===== src/rtl/mod4591_share_arb_pkg.sv =====
// rtl/mod4591_share_arb_pkg.sv - shared constants for the mod4591 share arbiter
package mod4591_share_arb_pkg;

    localparam int unsigned NTRU_Q      = 4591;
    localparam int unsigned P_WIDTH_DEF = 16;
    localparam int unsigned RED_LAT     = 3;

    // Barrett constant: q_est = (x * M) >> K never exceeds the true quotient
    // and falls short by at most one for x < 2^32.
    localparam int unsigned  BARRETT_K = 37;
    localparam logic [63:0]  BARRETT_M = (64'd1 << BARRETT_K) / 64'(NTRU_Q);

    // Round-robin successor of a lane index.
    function automatic int unsigned rr_next(input int unsigned idx, input int unsigned n);
        return (idx == n - 1) ? 0 : idx + 1;
    endfunction

endpackage


===== src/rtl/mod4591_share_arb_if.sv =====
// rtl/mod4591_share_arb_if.sv - request/response bus of the shared reducer
interface mod4591_share_arb_if #(
    parameter int N_REQ   = 4,
    parameter int TAG_W   = 4,
    parameter int P_WIDTH = 16
);
    localparam int ID_W = $clog2(N_REQ);

    logic [N_REQ-1:0]           Req_valid;
    logic [N_REQ*2*P_WIDTH-1:0] Req_data;
    logic [N_REQ*TAG_W-1:0]     Req_tag;
    logic [N_REQ-1:0]           Req_ready;
    logic                       Hold;
    logic                       Res_valid;
    logic [ID_W-1:0]            Res_id;
    logic [TAG_W-1:0]           Res_tag;
    logic [P_WIDTH-1:0]         Res_data;
    logic                       Busy;

    modport master (
        output Req_valid, Req_data, Req_tag, Hold,
        input  Req_ready, Res_valid, Res_id, Res_tag, Res_data, Busy
    );

    modport slave (
        input  Req_valid, Req_data, Req_tag, Hold,
        output Req_ready, Res_valid, Res_id, Res_tag, Res_data, Busy
    );

endinterface


===== src/rtl/mod4591.sv =====
// rtl/mod4591.sv - three-stage pipelined Barrett reduction modulo 4591
module mod4591
    import mod4591_share_arb_pkg::*;
#(
    parameter int P_WIDTH = 16
) (
    input  logic                   Clk,
    input  logic                   Reset,
    input  logic [2*P_WIDTH-1:0]   In,
    output logic [P_WIDTH-1:0]     Out
);
    localparam int IN_W = 2 * P_WIDTH;

    logic [IN_W-1:0]     x1_q, x1_d;
    logic [IN_W-1:0]     x2_q, x2_d;
    logic [26:0]         q2_q, q2_d;
    logic [P_WIDTH-1:0]  out_q, out_d;
    logic [63:0]         prod;
    logic [63:0]         rem;

    // Stage math: capture, estimate quotient, subtract and correct.
    always_comb begin
        x1_d  = In;
        prod  = {{(64-IN_W){1'b0}}, x1_q} * BARRETT_M;
        x2_d  = x1_q;
        q2_d  = prod[63:BARRETT_K];
        rem   = {{(64-IN_W){1'b0}}, x2_q} - ({37'd0, q2_q} * 64'(NTRU_Q));
        if (rem >= 64'(NTRU_Q)) rem = rem - 64'(NTRU_Q);
        if (rem >= 64'(NTRU_Q)) rem = rem - 64'(NTRU_Q);
        out_d = rem[P_WIDTH-1:0];
    end

    // Pipeline registers.
    always_ff @(posedge Clk) begin
        if (Reset) begin
            x1_q  <= '0;
            x2_q  <= '0;
            q2_q  <= '0;
            out_q <= '0;
        end else begin
            x1_q  <= x1_d;
            x2_q  <= x2_d;
            q2_q  <= q2_d;
            out_q <= out_d;
        end
    end

    assign Out = out_q;

endmodule


===== src/rtl/mod4591_share_arb_rr_grant.sv =====
// rtl/mod4591_share_arb_rr_grant.sv - combinational round-robin picker
module mod4591_share_arb_rr_grant #(
    parameter int N_REQ = 4,
    parameter int ID_W  = $clog2(N_REQ)
) (
    input  logic [N_REQ-1:0] req_i,
    input  logic [ID_W-1:0]  ptr_i,
    input  logic             hold_i,
    output logic [N_REQ-1:0] grant_o,
    output logic [ID_W-1:0]  idx_o,
    output logic             any_o
);
    int lane;

    // First requesting lane at or after ptr_i, wrapping; nothing while held.
    always_comb begin
        grant_o = '0;
        idx_o   = '0;
        any_o   = 1'b0;
        lane    = 0;
        if (!hold_i) begin
            for (int k = 0; k < N_REQ; k++) begin
                lane = (int'(ptr_i) + k) % N_REQ;
                if (!any_o && req_i[lane]) begin
                    grant_o[lane] = 1'b1;
                    idx_o         = ID_W'(lane);
                    any_o         = 1'b1;
                end
            end
        end
    end

endmodule


===== src/rtl/mod4591_share_arb.sv =====
// rtl/mod4591_share_arb.sv - round-robin sharing of one mod4591 reducer
module mod4591_share_arb
    import mod4591_share_arb_pkg::*;
#(
    parameter int N_REQ   = 4,
    parameter int TAG_W   = 4,
    parameter int P_WIDTH = 16
) (
    input  logic               Clk,
    input  logic               Reset_n,
    mod4591_share_arb_if.slave bus
);
    localparam int ID_W = $clog2(N_REQ);
    localparam int IN_W = 2 * P_WIDTH;

    logic [N_REQ-1:0]                grant;
    logic [ID_W-1:0]                 gidx;
    logic                            gany;
    logic [IN_W-1:0]                 red_in;
    logic [TAG_W-1:0]                gtag;
    logic [P_WIDTH-1:0]              red_out;

    logic [ID_W-1:0]                 rr_ptr_q, rr_ptr_d;
    logic [RED_LAT-1:0]              sh_vld_q, sh_vld_d;
    logic [RED_LAT-1:0][ID_W-1:0]    sh_id_q,  sh_id_d;
    logic [RED_LAT-1:0][TAG_W-1:0]   sh_tag_q, sh_tag_d;

    mod4591_share_arb_rr_grant #(
        .N_REQ (N_REQ),
        .ID_W  (ID_W)
    ) u_rr_grant (
        .req_i   (bus.Req_valid),
        .ptr_i   (rr_ptr_q),
        .hold_i  (bus.Hold),
        .grant_o (grant),
        .idx_o   (gidx),
        .any_o   (gany)
    );

    assign bus.Req_ready = grant;

    // Operand and tag of the granted lane; zero operand when idle.
    always_comb begin
        red_in = '0;
        gtag   = '0;
        if (gany) begin
            red_in = bus.Req_data[int'(gidx)*IN_W +: IN_W];
            gtag   = bus.Req_tag[int'(gidx)*TAG_W +: TAG_W];
        end
    end

    // Pointer advance and shadow pipe shift; the last stage keeps its id/tag
    // when idle so the response bus holds the previous result's labels.
    always_comb begin
        rr_ptr_d = rr_ptr_q;
        if (gany) rr_ptr_d = ID_W'(rr_next(int'(gidx), N_REQ));
        sh_vld_d    = {sh_vld_q[RED_LAT-2:0], gany};
        sh_id_d     = sh_id_q;
        sh_tag_d    = sh_tag_q;
        sh_id_d[0]  = gidx;
        sh_tag_d[0] = gtag;
        for (int s = 1; s < RED_LAT - 1; s++) begin
            sh_id_d[s]  = sh_id_q[s-1];
            sh_tag_d[s] = sh_tag_q[s-1];
        end
        if (sh_vld_q[RED_LAT-2]) begin
            sh_id_d[RED_LAT-1]  = sh_id_q[RED_LAT-2];
            sh_tag_d[RED_LAT-1] = sh_tag_q[RED_LAT-2];
        end
    end

    // State registers; reset drops every in-flight result.
    always_ff @(posedge Clk) begin
        if (!Reset_n) begin
            rr_ptr_q <= '0;
            sh_vld_q <= '0;
            sh_id_q  <= '0;
            sh_tag_q <= '0;
        end else begin
            rr_ptr_q <= rr_ptr_d;
            sh_vld_q <= sh_vld_d;
            sh_id_q  <= sh_id_d;
            sh_tag_q <= sh_tag_d;
        end
    end

    mod4591 #(
        .P_WIDTH (P_WIDTH)
    ) u_mod4591 (
        .Clk   (Clk),
        .Reset (~Reset_n),
        .In    (red_in),
        .Out   (red_out)
    );

    assign bus.Res_valid = sh_vld_q[RED_LAT-1];
    assign bus.Res_id    = sh_id_q[RED_LAT-1];
    assign bus.Res_tag   = sh_tag_q[RED_LAT-1];
    assign bus.Res_data  = red_out;
    assign bus.Busy      = |sh_vld_q;

endmodule


===== src/flat_wrapper.sv =====
// flat-port wrapper written by rule: the top's interface ports become plain ports
module mod4591_share_arb_flat import mod4591_share_arb_pkg::*;
#(
    parameter int N_REQ   = 4,
    parameter int TAG_W   = 4,
    parameter int P_WIDTH = 16
)
  (Clk, Reset_n, bus_Req_valid, bus_Req_data, bus_Req_tag, bus_Hold, bus_Req_ready, bus_Res_valid, bus_Res_id, bus_Res_tag, bus_Res_data, bus_Busy);
  mod4591_share_arb_if #(.N_REQ(N_REQ), .TAG_W(TAG_W), .P_WIDTH(P_WIDTH)) bus_i ();
  input  logic Clk;
  input  logic Reset_n;
  input wire logic [$bits(bus_i.Req_valid)-1:0] bus_Req_valid;
  input wire logic [$bits(bus_i.Req_data)-1:0] bus_Req_data;
  input wire logic [$bits(bus_i.Req_tag)-1:0] bus_Req_tag;
  input wire logic [$bits(bus_i.Hold)-1:0] bus_Hold;
  output wire logic [$bits(bus_i.Req_ready)-1:0] bus_Req_ready;
  output wire logic [$bits(bus_i.Res_valid)-1:0] bus_Res_valid;
  output wire logic [$bits(bus_i.Res_id)-1:0] bus_Res_id;
  output wire logic [$bits(bus_i.Res_tag)-1:0] bus_Res_tag;
  output wire logic [$bits(bus_i.Res_data)-1:0] bus_Res_data;
  output wire logic [$bits(bus_i.Busy)-1:0] bus_Busy;
  assign bus_i.Req_valid = bus_Req_valid;
  assign bus_i.Req_data = bus_Req_data;
  assign bus_i.Req_tag = bus_Req_tag;
  assign bus_i.Hold = bus_Hold;
  assign bus_Req_ready = bus_i.Req_ready;
  assign bus_Res_valid = bus_i.Res_valid;
  assign bus_Res_id = bus_i.Res_id;
  assign bus_Res_tag = bus_i.Res_tag;
  assign bus_Res_data = bus_i.Res_data;
  assign bus_Busy = bus_i.Busy;
  mod4591_share_arb #(.N_REQ(N_REQ), .TAG_W(TAG_W), .P_WIDTH(P_WIDTH)) u_core (.Clk(Clk), .Reset_n(Reset_n), .bus(bus_i));
endmodule

===== config.mk =====
export PLATFORM = asap7
export DESIGN_NAME = mod4591_share_arb_flat
export DESIGN_NICKNAME = d
export VERILOG_FILES = /design/src/rtl/mod4591_share_arb_pkg.sv /design/src/rtl/mod4591_share_arb_if.sv /design/src/rtl/mod4591.sv /design/src/rtl/mod4591_share_arb_rr_grant.sv /design/src/rtl/mod4591_share_arb.sv /design/src/flat_wrapper.sv
export SDC_FILE = /design/constraint.sdc
export NUM_CORES = 2
export LEC_CHECK = 0
export ABC_AREA = 1
export BUFFER_PORTS_ARGS = -buffer_cell BUFx2_ASAP7_75t_R
export CAP_MARGIN = 20
export CORE_AREA = 1 1 23.8 46.6
export CORNER = TC
export DETAILED_ROUTE_END_ITERATION = 16
export DIE_AREA = 0 0 24.8 47.6
export PLACE_DENSITY_LB_ADDON = 0.2
export SETUP_SLACK_MARGIN = 40.0
export SYNTH_ARGS = -nofsm -noshare
export SYNTH_HDL_FRONTEND = slang
export SYNTH_SLANG_ARGS = --single-unit

===== constraint.sdc =====
# times in ps, capacitances in fF
create_clock -name Clk -period 2740 [get_ports Clk]
set_input_delay 137 -clock Clk [delete_from_list [all_inputs] [get_ports Clk]]
set_output_delay 137 -clock Clk [all_outputs]
set_load 5 [all_outputs]

===== asap7_excerpts/config.mk =====
# Excerpt of asap7/config.mk
# The design's config.mk overrides what is set with ?=.
export DONT_USE_CELLS          = *x1p*_ASAP7* *xp*_ASAP7*
export DONT_USE_CELLS          += SDF* ICG*
export IO_PLACER_H             ?= M4
export IO_PLACER_V             ?= M5
export PLACE_DENSITY ?= 0.60
export MIN_ROUTING_LAYER       ?= M2
export MIN_CLK_ROUTING_LAYER   ?= M4
export MAX_ROUTING_LAYER       ?= M7

===== asap7_excerpts/tech.lef =====
# Excerpt of asap7/lef/asap7_tech_1x_201209.lef
LAYER M1
  TYPE ROUTING ;
  DIRECTION VERTICAL ;
  PITCH 0.036 ;
  WIDTH 0.018 ;
END M1
LAYER M2
  TYPE ROUTING ;
  DIRECTION HORIZONTAL ;
  WIDTH 0.018 ;
  PITCH 0.045 0.036 ;
END M2
LAYER M3
  TYPE ROUTING ;
  DIRECTION VERTICAL ;
  PITCH 0.036 ;
  WIDTH 0.018 ;
END M3
LAYER M4
  TYPE ROUTING ;
  DIRECTION HORIZONTAL ;
  PITCH 0.048 ;
  WIDTH 0.024 ;
END M4
LAYER M5
  TYPE ROUTING ;
  DIRECTION VERTICAL ;
  PITCH 0.048 ;
  WIDTH 0.024 ;
END M5
LAYER M6
  TYPE ROUTING ;
  DIRECTION HORIZONTAL ;
  PITCH 0.064 ;
  WIDTH 0.032 ;
END M6
LAYER M7
  TYPE ROUTING ;
  DIRECTION VERTICAL ;
  PITCH 0.064 ;
  WIDTH 0.032 ;
  TYPE ROUTING ;
  DIRECTION VERTICAL ;
END M7
# Excerpt of asap7/lef/asap7sc7p5t_28_R_1x_220121a.lef
SITE asap7sc7p5t
  CLASS CORE ;
  SIZE 0.054 BY 0.270 ;
END asap7sc7p5t

===== asap7_excerpts/setRC.tcl =====
# Excerpt of asap7/setRC.tcl
# kohm/um and fF/um, for estimates until the routed wires are extracted.
set_layer_rc -layer M2 -resistance 4.62311E-02 -capacitance 1.84542E-01
set_layer_rc -layer M3 -resistance 3.63251E-02 -capacitance 1.53955E-01
set_layer_rc -layer M4 -resistance 2.03083E-02 -capacitance 1.89434E-01
set_layer_rc -layer M5 -resistance 1.93005E-02 -capacitance 1.71593E-01
set_layer_rc -layer M6 -resistance 1.18619E-02 -capacitance 1.76146E-01
set_layer_rc -layer M7 -resistance 1.25311E-02 -capacitance 1.47030E-01
set_wire_rc -signal -resistance 3.23151E-02 -capacitance 1.73323E-01
set_wire_rc -clock -resistance 5.13971E-02 -capacitance 1.44549E-01

===== asap7_excerpts/cells.lib =====
/* Excerpt of the cell library that the flow read, with its values unchanged. It holds, for a
   selection of cell families, the type with the most instances after synthesis. It also covers part
   of the worst setup path after synthesis. Delay tables are given for some arcs of that path. Units
   and nominal conditions, the same in each file, are given once. Other cells, attributes and tables
   are omitted. */
/* asap7/lib/NLDM/asap7sc7p5t_AO_RVT_TT_nldm_211120.lib.gz */
library (asap7sc7p5t_AO_RVT_TT_nldm_211120) {
  delay_model : table_lookup;
  capacitive_load_unit (1,ff);
  leakage_power_unit : "1pW";
  time_unit : "1ps";
  voltage_unit : "1V";
  nom_temperature : 25;
  nom_voltage : 0.7;
  operating_conditions (PVT_0P7V_25C) {
    process : 1;
    temperature : 25;
    voltage : 0.7;
  }
  lu_table_template (delay_template_7x7_x1) {
    variable_1 : input_net_transition;
    variable_2 : total_output_net_capacitance;
  }
  cell (AOI21x1_ASAP7_75t_R) {
    area : 0.11664;
    pin (Y) {
      direction : output;
      function : "(!A1 * !B) + (!A2 * !B)";
      timing () {
        related_pin : "A2";
        timing_sense : negative_unate;
        timing_type : combinational;
        cell_rise (delay_template_7x7_x1) {
          index_1 ("5, 10, 20, 40, 80, 160, 320");
          index_2 ("0.36, 0.72, 1.44, 2.88, 5.76, 11.52, 23.04");
          values ( \
            "8.81627, 10.2534, 13.0825, 18.6841, 29.846, 52.1161, 96.6249", \
            "10.205, 11.6247, 14.4887, 20.0967, 31.2791, 53.5571, 98.0454", \
            "12.4691, 14.1163, 17.1697, 22.8172, 33.9947, 56.2696, 100.784", \
            "15.6743, 17.6764, 21.3561, 27.8388, 39.3208, 61.6117, 106.311", \
            "20.0445, 22.7222, 27.3163, 35.4464, 48.9634, 72.4076, 117.14", \
            "26.1347, 29.6034, 35.6474, 46.218, 63.007, 91.2883, 138.723", \
            "35.3782, 39.8761, 47.9934, 61.3944, 83.2175, 118.549, 175.997" \
          );
        }
      }
    }
    pin (A1) {
      direction : input;
      capacitance : 1.11252;
    }
    pin (A2) {
      direction : input;
      capacitance : 0.963289;
    }
    pin (B) {
      direction : input;
      capacitance : 1.13437;
    }
  }
}
/* asap7/lib/NLDM/asap7sc7p5t_INVBUF_RVT_TT_nldm_220122.lib.gz */
library (asap7sc7p5t_INVBUF_RVT_TT_nldm_211120) {
  lu_table_template (delay_template_7x7_x1) {
    variable_1 : input_net_transition;
    variable_2 : total_output_net_capacitance;
  }
  cell (BUFx4f_ASAP7_75t_R) {
    area : 0.11664;
    pin (Y) {
      direction : output;
      function : "A";
      timing () {
        related_pin : "A";
        timing_sense : positive_unate;
        timing_type : combinational;
        cell_rise (delay_template_7x7_x1) {
          index_1 ("5, 10, 20, 40, 80, 160, 320");
          index_2 ("2.88, 5.76, 11.52, 23.04, 46.08, 92.16, 184.32");
          values ( \
            "16.4517, 19.7201, 25.7617, 37.3911, 60.3865, 106.334, 197.976", \
            "18.1406, 21.4667, 27.5154, 39.1462, 62.1463, 108.011, 199.651", \
            "21.4466, 24.7324, 30.7449, 42.3014, 65.3089, 111.178, 202.82", \
            "26.5543, 29.9432, 36.0322, 47.7255, 70.6173, 116.476, 208.111", \
            "33.5694, 37.0291, 43.1207, 54.7874, 77.8229, 123.516, 215.26", \
            "42.7992, 46.5613, 52.7835, 64.3543, 87.3616, 133.341, 225.055", \
            "54.4709, 58.7479, 65.3142, 77.0035, 99.8476, 146.332, 237.401" \
          );
        }
      }
    }
    pin (A) {
      direction : input;
      capacitance : 1.00419;
    }
  }
  cell (INVx1_ASAP7_75t_R) {
    area : 0.04374;
    leakage_power () {
      value : 51.1588;
    }
    pin (Y) {
      direction : output;
      function : "!A";
    }
    pin (A) {
      direction : input;
      capacitance : 0.619928;
    }
  }
}
/* asap7/lib/NLDM/asap7sc7p5t_SIMPLE_RVT_TT_nldm_211120.lib.gz */
library (asap7sc7p5t_SIMPLE_RVT_TT_nldm_211120) {
  lu_table_template (delay_template_7x7_x1) {
    variable_1 : input_net_transition;
    variable_2 : total_output_net_capacitance;
  }
  cell (FAx1_ASAP7_75t_R) {
    area : 0.20412;
    leakage_power () {
      value : 212.189;
    }
    pin (CON) {
      direction : output;
      function : "(!A * !B) + (!A * !CI) + (!B * !CI)";
    }
    pin (SN) {
      direction : output;
      function : "(A * B * !CI) + (A * !B * CI) + (!A * B * CI) + (!A * !B * !CI)";
    }
    pin (A) {
      direction : input;
      capacitance : 1.82696;
    }
    pin (B) {
      direction : input;
      capacitance : 1.99671;
    }
    pin (CI) {
      direction : input;
      capacitance : 1.49446;
    }
  }
  cell (NAND2x2_ASAP7_75t_R) {
    area : 0.1458;
    pin (Y) {
      direction : output;
      function : "(!A) + (!B)";
      timing () {
        related_pin : "B";
        timing_sense : negative_unate;
        timing_type : combinational;
        cell_rise (delay_template_7x7_x1) {
          index_1 ("5, 10, 20, 40, 80, 160, 320");
          index_2 ("1.44, 2.88, 5.76, 11.52, 23.04, 46.08, 92.16");
          values ( \
            "8.55846, 11.6375, 17.5814, 29.141, 52.0179, 97.6616, 188.907", \
            "10.295, 13.3457, 19.2224, 30.8196, 53.7091, 99.3381, 190.594", \
            "13.4508, 16.9193, 22.8014, 34.3481, 57.3793, 103.087, 194.19", \
            "17.9853, 22.6464, 30.0821, 42.0118, 64.8345, 110.384, 201.503", \
            "24.4276, 30.8978, 40.9095, 56.0028, 79.8764, 125.16, 216.191", \
            "33.6499, 42.5444, 56.2274, 77.4247, 108.551, 155.981, 247.081", \
            "47.8284, 59.1631, 78.1231, 107.036, 149.713, 212.42, 307.624" \
          );
        }
      }
    }
    pin (A) {
      direction : input;
      capacitance : 1.92205;
    }
    pin (B) {
      direction : input;
      capacitance : 2.03952;
    }
  }
  cell (NOR2x1_ASAP7_75t_R) {
    area : 0.08748;
    leakage_power () {
      value : 82.0628;
    }
    pin (Y) {
      direction : output;
      function : "(!A * !B)";
    }
    pin (A) {
      direction : input;
      capacitance : 1.00136;
    }
    pin (B) {
      direction : input;
      capacitance : 1.01718;
    }
  }
}

The excerpt's cells in the synthesized netlist --
Instances and area:
- INVx1 | count 677, area of all instances 29.612 sq um
- FAx1 | count 423, area of all instances 86.343 sq um
- NOR2x1 | count 284, area of all instances 24.844 sq um
- AOI21x1 | count 100, area of all instances 11.664 sq um
- NAND2x2 | count 4, area of all instances 0.583 sq um
- BUFx4f | count 3, area of all instances 0.350 sq um
- other types (34) | count 1629, area of all instances 204.878 sq um
- all cells | count 3120, area of all instances 358.274 sq um

Cell delays on the worst setup path before layout --
No wires, ideal clock.
Launch: kind register to register, clock arrival at the launching flip-flop 0.0 ps
Arcs:
- DFFHQNx1 | pins CLK to QN, transitions rise to fall, input slew 0.0 ps, load 2.36 fF, cell delay 54.2 ps, arrival at the output 54.2 ps
- BUFx2 | pins A to Y, transitions fall to fall, input slew 31.4 ps, load 5.49 fF, cell delay 35.3 ps, arrival at the output 89.5 ps
- INVx1 | pins A to Y, transitions fall to rise, input slew 23.1 ps, load 6.30 fF, cell delay 35.8 ps, arrival at the output 125.3 ps
- FAx1 | pins B to SN, transitions rise to fall, input slew 58.1 ps, load 0.62 fF, cell delay 50.3 ps, arrival at the output 175.6 ps
- INVx1 | pins A to Y, transitions fall to rise, input slew 35.3 ps, load 1.49 fF, cell delay 19.7 ps, arrival at the output 195.2 ps
- FAx1 | pins CI to CON, transitions rise to fall, input slew 22.5 ps, load 2.00 fF, cell delay 27.3 ps, arrival at the output 222.6 ps
- FAx1 | pins CON to SN, transitions fall to rise, input slew 46.5 ps, load 1.49 fF, cell delay 29.1 ps, arrival at the output 251.7 ps
- FAx1 | pins CI to SN, transitions rise to fall, input slew 60.8 ps, load 0.62 fF, cell delay 50.4 ps, arrival at the output 302.1 ps
- INVx1 | pins A to Y, transitions fall to rise, input slew 32.7 ps, load 1.49 fF, cell delay 19.0 ps, arrival at the output 321.1 ps
- FAx1 | pins CI to SN, transitions rise to fall, input slew 21.8 ps, load 0.62 fF, cell delay 39.6 ps, arrival at the output 360.6 ps
- INVx1 | pins A to Y, transitions fall to rise, input slew 27.1 ps, load 1.49 fF, cell delay 17.4 ps, arrival at the output 378.1 ps
- FAx1 | pins CI to SN, transitions rise to fall, input slew 20.2 ps, load 0.62 fF, cell delay 39.1 ps, arrival at the output 417.1 ps
- [... 17 more ...]
- NOR2x1 | pins B to Y, transitions rise to fall, input slew 19.0 ps, load 4.02 fF, cell delay 23.2 ps, arrival at the output 821.7 ps
- NAND2x2 | pins B to Y, transitions fall to rise, input slew 32.8 ps, load 3.97 fF, cell delay 23.2 ps, arrival at the output 844.9 ps
- BUFx4f | pins A to Y, transitions rise to rise, input slew 26.7 ps, load 9.09 fF, cell delay 30.0 ps, arrival at the output 874.9 ps
- NAND3x1 | pins A to Y, transitions rise to fall, input slew 24.2 ps, load 1.95 fF, cell delay 15.7 ps, arrival at the output 890.6 ps
- AOI21x1 | pins A2 to Y, transitions fall to rise, input slew 20.6 ps, load 1.61 fF, cell delay 18.0 ps, arrival at the output 908.6 ps
- INVx1 | pins A to Y, transitions rise to fall, input slew 38.8 ps, load 1.93 fF, cell delay 19.8 ps, arrival at the output 928.4 ps
- NOR2x2 | pins A to Y, transitions fall to rise, input slew 22.0 ps, load 2.93 fF, cell delay 17.0 ps, arrival at the output 945.5 ps
- AOI21x1 | pins A1 to Y, transitions rise to fall, input slew 27.0 ps, load 5.84 fF, cell delay 30.0 ps, arrival at the output 975.4 ps
- NAND2x2 | pins A to Y, transitions fall to rise, input slew 42.9 ps, load 4.66 fF, cell delay 30.3 ps, arrival at the output 1005.7 ps
- BUFx6f | pins A to Y, transitions rise to rise, input slew 34.0 ps, load 9.89 fF, cell delay 28.7 ps, arrival at the output 1034.4 ps
- NAND2x1 | pins A to Y, transitions rise to fall, input slew 19.3 ps, load 0.96 fF, cell delay 11.3 ps, arrival at the output 1045.8 ps
- AOI21x1 | pins A2 to Y, transitions fall to rise, input slew 12.4 ps, load 0.56 fF, cell delay 11.6 ps, arrival at the output 1057.3 ps
End of the path: arrival time 1057.3 ps, required time 2718.5 ps, setup slack 1661.2 ps

==> run_results.csv <==
group,metric,value,unit
setup_path,endpoint_kind,"flip-flop",
setup_path,r2r_start,"u_core.u_mod4591.q2_q[5]",
grt,grt_start_max_net_pins,69,
grt,first_global_vias,24400,
routing,drt_wl_total,8810,um
logic_synthesis,ys_ff_latch,123,
placed_design,place_hpwl,8000,um
setup_path,critPathSlowestCell,"DFFHQNx1",
timing,max_slew.worst_pin.slew,229,ps
logic_synthesis,ys_seq_area_frac,0.100,
cells_and_area,areaGrowthSynthToFinish,7.88,%
cells_and_area,seqCellArea,35.9,um2
timing,period_share,0.454,
cells_and_area,drive_gt1_frac,0.301,
setup_path,startpoint_type,"flip-flop",
cts,cts_root_buffer,"BUFx16f",
setup_path,cp.arrival,1306,ps
status,status,"finished clean",
cts,cts_max_level,4,
cells_and_area,num_antenna_cells,0,
cts,cts.path.max_buffers,2,
setup_path,endpoint,"u_core.u_mod4591.Out[15]",
grt,grt_overflow_total,0,
die,die_x,24.8,um
placed_design,place_inst,3557,
die,row_count,168,
routing,ant_nets,0,
setup_path,cp_common_cell,"INVx1",
timing,tns,0,ps
cts,cts_tree,"built",
grt,grt_usage,0.0932,
cts,cts_resized,0,
setup_path,r2r-end,"u_core.u_mod4591.Out[15]",
setup_path,path_max_fanout,14,
routing,vias_per_cell,6.53,
die,die_h,47.6,um
cts,cts_buffers,17,
logic_synthesis,yosysUniqueCellTypes,40,
timing,final_hold_viol_count,0,
timing,finClkSkew,11.1,ps
routing,routed-via-count,23454,
die,core_area,1030,um2
die,start_util,0.347,
timing,rsz0062_at_grt,"no",
timing,holdWs,43.9,ps
logic_synthesis,synth_warnings,1,
cells_and_area,multi_input_area,285,um2
logic_synthesis,synth_top_flop_cell,"DFFHQNx1",
routing,first_iter_violations,504,
routing,drc_errors,0,
cells_and_area,fillers,5248,
cells_and_area,postLayoutCoreUtil,0.375,
cts,cts_hold_buf,0,
grt,grt_first_pass_wirelength,13400,um
cells_and_area,num-nets-final,3814,
logic_synthesis,syn-num-nets,3694,
cts,post_cts.repair.setup_buffers,0,
setup_path,cpPeakStageDelay,84,ps
setup_path,r2r_slack,1495,ps
cts,cts_num_sinks,123,
die,die-area,1180,um2
setup_path,ff2ff_path_depth,33,
timing,max_freq,804,MHz
logic_synthesis,synthesis.area,358,um2
flow_run,drv_cap,0,
setup_path,startpoint,"u_core.u_mod4591.q2_q[5]",
timing,period_minus_slack,1245,ps
timing,setup_viol,0,
cts,clk_latency,74,ps
placed_design,io_buffer_count,178,
placed_design,gp_congestion,0.604,
routing,wl_per_cell,2.45,um
setup_path,path_class,"flip-flop to flip-flop",
logic_synthesis,async_reset_ff_frac,0,
cts,cts.clk_slew.worst_paths,13,ps
timing,relSlewSlack,0.284,
min_path,min_from,"u_core.sh_id_d[2]",
min_path,worst_hold_path_type,"flip-flop to flip-flop",
routing,drt_pre_antenna_iters,4,
logic_synthesis,synthCells,3120,
cells_and_area,final-instance-count-excl-fill,3589,
timing,drv_slew,0,
logic_synthesis,synth_area_per_cell,0.115,um2
die,io_pins,179,
setup_path,worst_ep_required_time,2802,ps
[worst min-delay path by stage]
| stage | slack, ps | depth (start not counted) | endpoint |
|---|---|---|---|
| global route | 46 | 1 | u_core.sh_id_q[2] |
| CTS | 43 | 1 | u_core.sh_id_q[2] |
| finish | 44 | 1 | u_core.sh_id_q[2] |
| detailed placement | 49 | 1 | u_core.sh_id_q[2] |
| floorplan | 49 | 1 | u_core.sh_id_q[2] |
| global placement | 49 | 1 | u_core.sh_id_q[3] |
[state kept, by name (all words and copies together) (netlist names)]
register and cells:
u_core.rr_ptr_q 2, u_core.u_mod4591.q2_q 20, u_core.sh_id_d 2, u_core.bus.Res_tag 4
u_core.sh_vld_q 3, u_core.u_mod4591.Out 16, u_core.sh_tag_d 4, u_core.sh_id_q 2
u_core.u_mod4591.x2_q 32, u_core.u_mod4591.x1_q 32, u_core.sh_tag_q 4, u_core.bus.Res_id 2
[through the flow]
stage / worst slack [ps] / instance area [um2]
floorplan: 1661 / 358
global placement: 1464 / 375
detailed placement: 1487 / 376
CTS: 1497 / 387
global route: 1427 / 387
finish: 1495 / 387
[cells in the mapped netlist, types with 2 or more instances]
master | count | area, um2
XNOR2x2 | 97 | 15.6
OAI21x1 | 81 | 9.45
AO22x1 | 15 | 1.97
NAND2x1 | 204 | 17.8
OA21x2 | 136 | 13.9
NOR2x2 | 3 | 0.437
AO21x1 | 169 | 14.8
AO32x1 | 30 | 3.50
MAJx2 | 6 | 0.787
NOR3x1 | 5 | 0.802
INVx2 | 2 | 0.117
AOI221x1 | 2 | 0.408
BUFx4f | 3 | 0.350
AND3x1 | 81 | 7.09
FAx1 | 423 | 86.3
INVx1 | 677 | 29.6
BUFx2 | 97 | 7.07
AND2x2 | 188 | 16.4
NOR2x1 | 284 | 24.8
XOR2x2 | 281 | 45.1
DFFHQNx1 | 123 | 35.9
AOI22x1 | 5 | 0.729
OA211x2 | 11 | 1.28
NAND3x1 | 27 | 4.33
AOI21x1 | 100 | 11.7
NAND2x2 | 4 | 0.583
AND4x1 | 6 | 0.612
OA22x2 | 2 | 0.292
BUFx6f | 2 | 0.292
OR2x2 | 9 | 0.787
OR3x1 | 27 | 2.36
AO221x1 | 12 | 1.75
[critical path, delay by kind of cell, from the launching register on]
family	cells	cell delay, ps
DFF	1	84
adders and majority gates	6	329
and+or+nand+nor	14	481
buffers and inverters	7	166
xor gates and xnor gates	2	70
AOI/OAI and AO/OA	4	93
[cell families after synthesis]
group,synth area share
fa+ha+maj,0.243
buf+inv,0.105
xor+xnor,0.170
simple gates,0.214
flops,0.100
compound gates,0.168
[routing by layer]
layer / GRT usage / wire length (um) / part of all wire / vias up
M6: 0 / 0 / 0 / 0
M1: - / - / - / 8854
M4: 0.0162 / 356 / 0.040 / 98
M2: 0.133 / 2240 / 0.25 / 13788
M7: 0 / 0 / 0 / -
M3: 0.264 / 5980 / 0.68 / 714
M5: 0.0233 / 238 / 0.027 / 0
[cell usage in the layout, fill, tap and decap left out, drive strengths merged, types with 97 or more instances in the layout]
cell	n
INV	687
XNOR2	97
BUF	223
AND2	189
AOI21	100
DFFHQN	123
NAND2	208
XOR2	282
OA21	136
NOR2	287
AO21	169
FA	423
[area by class of cell]
type	instances	area share
repair buffers	203	0.0395
inverters	679	0.0770
multi-input cells	2216	0.737
clock inverters	12	0.00573
flip-flops and latches	123	0.0928
well taps	336	0.0253
clock buffers	20	0.0223
Power is left out: the tool's default activity adds up to more than one toggle a clock period on the data nets, which glitch-free logic cannot reach.
